$ cat src/rtl/shad_share_arb.sv
// ---------------------------------------------------------------------------
// shad_share_arb
//
// Shares one 64-bit SHAD/SHLD funnel-shift unit between three execute lanes
// (A=0, B=1, C=2). A winning request is registered into an issue stage (S1)
// that drives the combinational shifter. The shifter result is captured into
// a response stage (S2) and returned to the originating lane under per-lane
// backpressure. Each lane has at most one op in flight, so results return
// in order per lane.
//
// Ports:
//   clock, reset          core clock; asynchronous active-low reset
//   req_vld / req_rdy     per-lane request handshake (req_rdy at most one-hot)
//   req_rs/rx/rt/op       packed per-lane operands, lane i in slice i
//   flush                 synchronous pipeline flush (drops S1 and S2)
//   sh_rs/rx/rt/op/lane   operands to the shifter, zero while S1 is empty
//   sh_rn                 combinational shifter result
//   rsp_vld / rsp_rdy     per-lane response handshake (rsp_vld one-hot or 0)
//   rsp_data              result for the lane flagged in rsp_vld
//   busy                  either stage holds an op
// ---------------------------------------------------------------------------
module shad_share_arb #(
    parameter int NLANE = 3,
    parameter bit RR_EN = 1'b1
) (
    input  logic                clock,
    input  logic                reset,
    input  logic [NLANE-1:0]    req_vld,
    output logic [NLANE-1:0]    req_rdy,
    input  logic [64*NLANE-1:0] req_rs,
    input  logic [64*NLANE-1:0] req_rx,
    input  logic [8*NLANE-1:0]  req_rt,
    input  logic [6*NLANE-1:0]  req_op,
    input  logic                flush,
    output logic [63:0]         sh_rs,
    output logic [63:0]         sh_rx,
    output logic [7:0]          sh_rt,
    output logic [5:0]          sh_op,
    output logic [1:0]          sh_lane,
    input  logic [63:0]         sh_rn,
    output logic [NLANE-1:0]    rsp_vld,
    input  logic [NLANE-1:0]    rsp_rdy,
    output logic [63:0]         rsp_data,
    output logic                busy
);

    // Issue stage
    logic        s1_v_q, s1_v_d;
    logic [1:0]  s1_lane_q, s1_lane_d;
    logic [63:0] s1_rs_q, s1_rs_d;
    logic [63:0] s1_rx_q, s1_rx_d;
    logic [7:0]  s1_rt_q, s1_rt_d;
    logic [5:0]  s1_op_q, s1_op_d;
    // Response stage
    logic        s2_v_q, s2_v_d;
    logic [1:0]  s2_lane_q, s2_lane_d;
    logic [63:0] s2_data_q, s2_data_d;
    // Round-robin pointer
    logic [1:0]  ptr_q, ptr_d;

    logic             s2_adv, s1_adv;
    logic [NLANE-1:0] held, elig, rot;
    logic [1:0]       start, off, gnt_lane;
    logic [2:0]       off_sum;
    logic             gnt_any;
    logic [63:0]      g_rs, g_rx;
    logic [7:0]       g_rt;
    logic [5:0]       g_op;

    // ---------------------------------------------------------------
    // Advance conditions and grant selection
    // ---------------------------------------------------------------
    always_comb begin
        // NOTE: every variable gets a default before any conditional
        // assignment, so no latch can be inferred from a missed branch.
        rsp_vld = '0;
        held    = '0;
        for (int i = 0; i < NLANE; i++) begin
            rsp_vld[i] = s2_v_q && (s2_lane_q == 2'(i));
            // A lane with an op still in either stage is not eligible,
            // even if its S2 result is being accepted this very cycle.
            held[i]    = rsp_vld[i] || (s1_v_q && (s1_lane_q == 2'(i)));
        end

        s2_adv = !s2_v_q || |(rsp_vld & rsp_rdy);
        s1_adv = !s1_v_q || s2_adv;

        // Grants are also held off while reset is asserted so req_rdy
        // reads zero together with every other output.
        elig = (s1_adv && !flush && reset) ? (req_vld & ~held) : '0;

        // Rotate the eligible vector so the search starts at the pointer,
        // pick the lowest set bit, then map the offset back to a lane.
        start    = RR_EN ? ptr_q : 2'd0;
        rot      = 3'({elig, elig} >> start);
        gnt_any  = |rot;
        off      = rot[0] ? 2'd0 : (rot[1] ? 2'd1 : 2'd2);
        off_sum  = {1'b0, start} + {1'b0, off};
        gnt_lane = (off_sum >= 3'd3) ? 2'(off_sum - 3'd3) : off_sum[1:0];
        req_rdy  = gnt_any ? (3'b001 << gnt_lane) : '0;
    end

    // ---------------------------------------------------------------
    // Operand mux for the granted lane
    // ---------------------------------------------------------------
    always_comb begin
        g_rs = '0;
        g_rx = '0;
        g_rt = '0;
        g_op = '0;
        for (int i = 0; i < NLANE; i++) begin
            if (gnt_lane == 2'(i)) begin
                g_rs = req_rs[64*i +: 64];
                g_rx = req_rx[64*i +: 64];
                g_rt = req_rt[8*i +: 8];
                g_op = req_op[6*i +: 6];
            end
        end
    end

    // ---------------------------------------------------------------
    // Next-state logic
    // ---------------------------------------------------------------
    always_comb begin
        s1_v_d    = s1_v_q;
        s1_lane_d = s1_lane_q;
        s1_rs_d   = s1_rs_q;
        s1_rx_d   = s1_rx_q;
        s1_rt_d   = s1_rt_q;
        s1_op_d   = s1_op_q;
        s2_v_d    = s2_v_q;
        s2_lane_d = s2_lane_q;
        s2_data_d = s2_data_q;
        ptr_d     = ptr_q;

        if (s2_adv) begin
            s2_v_d    = s1_v_q;
            s2_lane_d = s1_lane_q;
            s2_data_d = sh_rn;
        end

        if (s1_adv) begin
            s1_v_d    = gnt_any;
            s1_lane_d = gnt_any ? gnt_lane : 2'd0;
            s1_rs_d   = gnt_any ? g_rs : 64'd0;
            s1_rx_d   = gnt_any ? g_rx : 64'd0;
            s1_rt_d   = gnt_any ? g_rt : 8'd0;
            s1_op_d   = gnt_any ? g_op : 6'd0;
        end

        if (RR_EN && gnt_any) begin
            ptr_d = (gnt_lane == 2'd2) ? 2'd0 : gnt_lane + 2'd1;
        end

        // Flush drops both stages; an S2 accept in the same cycle has
        // already completed its handshake on the response side.
        if (flush) begin
            s1_v_d = 1'b0;
            s2_v_d = 1'b0;
        end
    end

    // ---------------------------------------------------------------
    // State registers
    // ---------------------------------------------------------------
    always_ff @(posedge clock or negedge reset) begin
        if (!reset) begin
            // NOTE: operand and data registers are reset as well, so the
            // shifter and response buses read zero straight out of reset.
            s1_v_q    <= 1'b0;
            s1_lane_q <= 2'd0;
            s1_rs_q   <= 64'd0;
            s1_rx_q   <= 64'd0;
            s1_rt_q   <= 8'd0;
            s1_op_q   <= 6'd0;
            s2_v_q    <= 1'b0;
            s2_lane_q <= 2'd0;
            s2_data_q <= 64'd0;
            ptr_q     <= 2'd0;
        end else begin
            // NOTE: non-blocking assignments so every register samples
            // the pre-edge value of every other register.
            s1_v_q    <= s1_v_d;
            s1_lane_q <= s1_lane_d;
            s1_rs_q   <= s1_rs_d;
            s1_rx_q   <= s1_rx_d;
            s1_rt_q   <= s1_rt_d;
            s1_op_q   <= s1_op_d;
            s2_v_q    <= s2_v_d;
            s2_lane_q <= s2_lane_d;
            s2_data_q <= s2_data_d;
            ptr_q     <= ptr_d;
        end
    end

    // ---------------------------------------------------------------
    // Outputs
    // ---------------------------------------------------------------
    assign sh_rs    = s1_v_q ? s1_rs_q   : 64'd0;
    assign sh_rx    = s1_v_q ? s1_rx_q   : 64'd0;
    assign sh_rt    = s1_v_q ? s1_rt_q   : 8'd0;
    assign sh_op    = s1_v_q ? s1_op_q   : 6'd0;
    assign sh_lane  = s1_v_q ? s1_lane_q : 2'd0;
    assign rsp_data = s2_data_q;
    assign busy     = s1_v_q || s2_v_q;

endmodule

$ cat config.mk
export PLATFORM = asap7
export DESIGN_NAME = shad_share_arb
export DESIGN_NICKNAME = d
export VERILOG_FILES = /design/src/rtl/shad_share_arb.sv
export SDC_FILE = /design/constraint.sdc
export NUM_CORES = 1
export LEC_CHECK = 0
export BUFFER_PORTS_ARGS = -buffer_cell BUFx2_ASAP7_75t_R
export CAP_MARGIN = 5
export CELL_PAD_IN_SITES_DETAIL_PLACEMENT = 0
export CELL_PAD_IN_SITES_GLOBAL_PLACEMENT = 1
export CORE_ASPECT_RATIO = 1.75
export CORE_MARGIN = 0.5
export CORE_UTILIZATION = 35
export CORNER = TC
export CTS_CLUSTER_DIAMETER = 5
export CTS_CLUSTER_SIZE = 24
export DETAILED_ROUTE_END_ITERATION = 7
export PLACE_DENSITY = 0.78
export SYNTH_ARGS = -nofsm -noshare
export SYNTH_HDL_FRONTEND = slang
export SYNTH_SLANG_ARGS = --single-unit
$ cat constraint.sdc
# times in ps, capacitances in fF
create_clock -name clock -period 394 [get_ports clock]
set_input_delay 0 -clock clock [delete_from_list [all_inputs] [get_ports clock]]
set_output_delay 0 -clock clock [all_outputs]
set_load 2 [all_outputs]
# Word-level counts from Yosys, hierarchy flattened
# Index checks and enable logic that the tools add are counted.
word_totals:
  word_cells: 81
  out_inout_bits: 215
  register_bits: 214
  input_bits: 499
classes:
  n_addsub: 3
  order_cmp: 1
  bitwise_logic: 3
  mux: 32
  eq_ne: 6
  shifts: 2
  n_reduce_logical: 24
op_table:
  columns: ["operator", "count"]
  rows:
  - ["two-way mux 64 bit", 10]
  - ["two-way mux 8 bit", 5]
  - ["two-way mux 6 bit", 5]
  - ["two-way mux 2 bit", 6]
  - ["logical AND 1 bit", 8]
  - ["AND 3 bit", 2]
  - ["equality test 2 x 1 -> 1 bit, second input constant", 3]
  - ["equality test 2 bit, second input constant", 3]
  - ["zero test 2 bit", 3]
  - ["logical OR 1 bit", 6]
  - ["two-way mux 3 bit", 2]
  - ["OR reduction 3 bit", 2]
  - ["right shift 6 x 2 -> 3 bit", 1]
  - ["two-way mux 1 bit", 4]
  - ["nonzero test 2 bit", 2]
  - ["adder 2 x 2 -> 3 bit", 1]
  - [">= comparator 3 x 2 -> 1 bit, second input constant", 1]
  - ["zero test 1 bit", 3]
  - ["inverter 3 bit", 1]
  - ["<< shifter 1 x 2 -> 3 bit, first input constant", 1]
  - ["adder 2 x 1 -> 2 bit, second input constant", 1]
  - ["subtractor 2 bit, second input constant", 1]

# Longest topological paths before layout
depth:
  ltp_word: 20
  mapped_depth: 11
  ltp_nobuf: 8

# Worst setup path before layout
# Ideal clock, no wire load.
synth_path:
  kind: "reg-to-reg"
  from: "reg s2_lane_q[0]"
  to: "reg ptr_q[0]"
  path_buffers: 3
  t_required_ps: 365.6
  arrival_ps: 344.1
  path_stages_with_launch: 11
  slack_ps: 21.5
  path_cell_list: "DFFASRHQNx1 > AND2x2 > AO21x1 > AO21x2 > AND2x4 > AO32x1 > BUFx3 > BUFx4f > BUFx3 > OR3x1 > OAI21x1"
synth_between:
  elab_chain_len: 17
synth_lines:
  columns: ["element", "line_no", "text"]
  rows:
  - ["start, declared", "56", "logic [1:0] s2_lane_q, s2_lane_d;"]
  - ["start signal, assigned", "190", "s2_lane_q <= s2_lane_d;"]
  - ["equality test 2 x 1 -> 1 bit (tied with other cells)", "79", "rsp_vld[i] = s2_v_q && (s2_lane_q == 2'(i));"]
  - ["logical AND 1 bit", "79", null]
  - ["AND 3 bit", "85", "s2_adv = !s2_v_q || |(rsp_vld & rsp_rdy);"]
  - ["OR reduction 3 bit", "85", null]
  - ["logical OR 1 bit", "85", null]
  - ["logical OR 1 bit", "86", "s1_adv = !s1_v_q || s2_adv;"]
  - ["logical AND 1 bit (2 in series)", "90", "elig = (s1_adv && !flush && reset) ? (req_vld & ~held) : '0;"]
  - ["two-way mux 3 bit (*)", "90", null]
  - ["right shift 6 x 2 -> 3 bit (*)", "95", "rot = 3'({elig, elig} >> start);"]
  - ["two-way mux 2 bit (2 in series)", "97", "off = rot[0] ? 2'd0 : (rot[1] ? 2'd1 : 2'd2);"]
  - ["adder 2 x 2 -> 3 bit", "98", "off_sum = {1'b0, start} + {1'b0, off};"]
  - [">= comparator 3 x 2 -> 1 bit / subtractor 2 bit (equally long branches)", "99", "gnt_lane = (off_sum >= 3'd3) ? 2'(off_sum - 3'd3) : off_sum[1:0];"]
  - ["two-way mux 2 bit", "99", null]
  - ["adder 2 x 1 -> 2 bit / equality test 2 bit (equally long branches)", "152", "ptr_d = (gnt_lane == 2'd2) ? 2'd0 : gnt_lane + 2'd1;"]
  - ["two-way mux 2 bit", "152", null]
  - ["end signal, assigned", "192", "ptr_q <= ptr_d;"]
  - ["end, declared", "59", "logic [1:0] ptr_q, ptr_d;"]
# Mark *: on every way between the ends. The rest lies on a longest branch, timed or not.
# A chain may end at the register's enable or synchronous reset.

# Final worst setup path
layout_path:
  from: "reg s2_lane_q[0]"
  to: "out req_rdy[2]"
layout_between:
  elab_chain_len: 17
layout_lines:
  columns: ["element", "line_no", "text"]
  rows:
  - ["equality test 2 x 1 -> 1 bit (tied with other cells)", "79", null]
  - ["logical AND 1 bit", "79", null]
  - ["AND 3 bit", "85", null]
  - ["OR reduction 3 bit", "85", null]
  - ["logical OR 1 bit", "85", null]
  - ["logical OR 1 bit", "86", null]
  - ["logical AND 1 bit (2 in series)", "90", null]
  - ["two-way mux 3 bit (*)", "90", null]
  - ["right shift 6 x 2 -> 3 bit (*)", "95", null]
  - ["two-way mux 2 bit (2 in series)", "97", null]
  - ["adder 2 x 2 -> 3 bit", "98", null]
  - [">= comparator 3 x 2 -> 1 bit / subtractor 2 bit (equally long branches)", "99", null]
  - ["two-way mux 2 bit", "99", null]
  - ["<< shifter 1 x 2 -> 3 bit", "100", "req_rdy = gnt_any ? (3'b001 << gnt_lane) : '0;"]
  - ["two-way mux 3 bit (*)", "100", null]
  - ["end, declared", "29", "output logic [NLANE-1:0] req_rdy,"]
# Marked as above.

==> impl_metrics.yaml <==
cells_and_area:
  antennaDiodeCount: 0
  fin_util: 0.6801
  nets: 3797
  area_delta_synth_final_pct: 93.20
  drive_gt1_frac: 0.7082
synth:
  yosys.area.top_type: "DFFASRHQNx1"
  synth_top_area_share: 0.4492
  synth.area.top_cells: "DFFASRHQNx1, AO222x2, AND2x2"
  syn_area_sq_um: 180.6
  synth_cell_type_count: 36
  ys_ff_latch: 214
  synth_ff_type: "DFFASRHQNx1"
  synth_common_cells: "DFFASRHQNx1, AND2x2, AO21x1"
  seq_area_frac_synth: 0.4492
  yosysMostFrequentCell: "DFFASRHQNx1"
  synth_cells: 1258
  yosysWarnings: 1
  syn_area_per_cell_sq_um: 0.1436
  synthArstFlopShare: 1.000
die:
  die_w_microns: 18.17
  row_count: 111
  core_sq_um: 513.0
  boundaryPins: 714
  dieArea_sq_um: 564.1
  initial_core_util: 0.3520
  dieHeight_microns: 31.05
timing:
  worst_slack_ps: -31.75
  max_freq_ghz: 2.349
  hold_viol: 142
  finalMaxSlewViolations: 0
  rsz0062_at_grt: "yes"
  setup_viol: 90
  fin_crit_ps: 425.7
  max-slew-margin-rel: 0.2254
  worst_slew_pin_slew_ps: 247.9
  fin_setup_tns_ps: -995.8
  fin_skew_ps: 8.593
  hold_ws_ps: -30.39
  period_share: 1.081
cts:
  clk_latency_ps: 91
  cts_tree: "done"
  clkSlewWorstSetupHoldPaths_ps: 14
  htreeDepth: 1
  cts_buffers: 23
  cts-root-buf: "BUFx8"
  cts_sinks: 214
  cts_buffer_depth: 3
place:
  dp_hpwl_microns: 4816
  gp_congestion: 0.6126
  post-place-ws_ps: 6.961
  port_buffers: 713
global_routing:
  grt_pass1_vias: 18530
  grt_max_degree: 119
  globalRouteOverflowTotal: 0
  grt_pass1_wl_microns: 9933
  grt_usage: 0.1393
drt:
  vias_per_cell: 6.646
  avgRoutedWirePerCell_microns: 2.319
  wirelength_microns: 8200
  drc_errors: 0
  num_vias: 23500
  postRouteAntennaNets: 0
  first_pass_iters: 5
  drt-initial-drc-count: 475
power_and_ir_drop:
  clkPwrFrac: 0.212
  design_power_total_mw: 3.639
  swShare: 0.3647
  powerDensity_nw_per_um2: 10430
  p_sw_mw: 1.327
  seq_power_share: 0.220
  vdd_drop_max_uv: 4128
  combPwrFrac: 0.568
  leakage_nw: 296.1
  p_int_mw: 2.311
outcome:
  status: "finished with violations"
  violations: "hold timing, setup timing"
critical_path:
  crit_required_ps: 394
  critical_path.startpoint_type: "flip-flop"
  worstSetupPathType: "reg -> out"
  worstPathArrival_ps: 426
  crit_fanout: 5
  end_kind: "output port"
job:
  drv_cap: 0
min_path:
  hold_class: "in -> reg"
## sequential cells by signal, indices dropped and copies added (netlist names)
signal,count
s1_rt_q,8
s2_lane_q,2
s1_v_q,1
s1_rs_q,64
s2_v_q,1
s1_rx_q,64
rsp_data,64
ptr_q,2
s1_lane_q,2
s1_op_q,6
## kinds of logic (layout without fill, tap and decap cells)
group	after synthesis	after routing	synth area share
and+or+nand+nor	417	417	0.2040
AOI/OAI and AO/OA	390	390	0.2619
buffers and inverters	235	2078	0.08389
DFF	214	214	0.4492
adders and majority gates	1	1	0.0007266
other	1	214	0.0002422
## final timing paths
path / slack [ps] / startpoint / cells past startpoint / endpoint
worst min-delay path: -30 / req_rx[154] / 4 / s1_rx_q[26]$_DFFE_PN0P_
worst min register to register: 70 / ptr_q[0]$_DFFE_PN0P_ / 1 / ptr_q[0]$_DFFE_PN0P_
worst max-delay path: -32 / s2_lane_q[0]$_DFFE_PN0P_ / 10 / req_rdy[2]
worst max register to register: -19 / s1_v_q$_DFFE_PN0P_ / 12 / s1_rx_q[48]$_DFFE_PN0P_
min in group asynchronous: 10 / reset / 5 / rsp_data[23]$_DFFE_PN0P_
max in group asynchronous: 217 / reset / 6 / s1_rs_q[34]$_DFFE_PN0P_
## cell usage in the layout, fill, tap and decap left out, drive strengths merged, types with 13 or more instances in the layout
cell type,instances
TIEHI,214
DFFASRHQN,214
AND2,197
OA21,54
OR2,13
AO21,173
AND3,22
INV,126
AO222,102
AO221,21
OR3,25
AO32,21
BUF,1945
NOR2,145
## metal layers
layer	wire length (microns)	global-route usage
M6	0	0
M3	4055	0.2859
M2	2362	0.2924
M5	490	0.04382
M4	1287	0.06131
M7	3	0
## per-stage QoR
stage                     instances  hold slack (ps)  area (sq um)
after floorplan                1471           -21.16         189.9
after global placement         2343            24.77         244.8
after detailed placement       2343            24.86         244.8
after CTS                      2891           -52.02         295.1
after global routing           3536           -34.11         348.9
final                          3536           -30.39         348.9
## critical path, stage by stage (launching register included)
cell and delay (ps):
DFFASRHQNx1 69, AND2x2 28, AO21x2 29, AO21x2 35, AND5x2 30, AO21x1 22, OA22x2 32, BUFx6f 21
AND2x6 27, BUFx12f 21, BUFx6f 17
## final cells by class
type                            count  area, sq um
Timing Repair Buffer             1917        150.4
Fill cell                        2132        164.1
Tap cell                          222        6.474
Multi-Input combinational cell    808        85.40
Clock inverter                     13        3.062
Clock buffer                       28        7.800
Tie cell                          214        9.360
Inverter                          120        5.278
Sequential cell                   214        81.12
## what timing repair did
item	4_1_cts	5_1_grt
cloned	6	24
gates resized for setup	41	118
hold buffers	483	591
pin swaps	12	33
setup endpoints to repair	3	177
setup buffers	18	32
hold endpoints to repair	370	206
## power by group through the flow
stage / clock network, mW / registers [mW] / logic (mW)
floorplan: 0 / 0.799 / 1.08
global placement: 0 / 0.806 / 1.37
detailed placement: 0 / 0.809 / 1.38
CTS: 0.774 / 0.798 / 1.63
global route: 0.793 / 0.807 / 2.12
finish: 0.770 / 0.801 / 2.07
No activity file was read; power rests on OpenSTA's default activity.
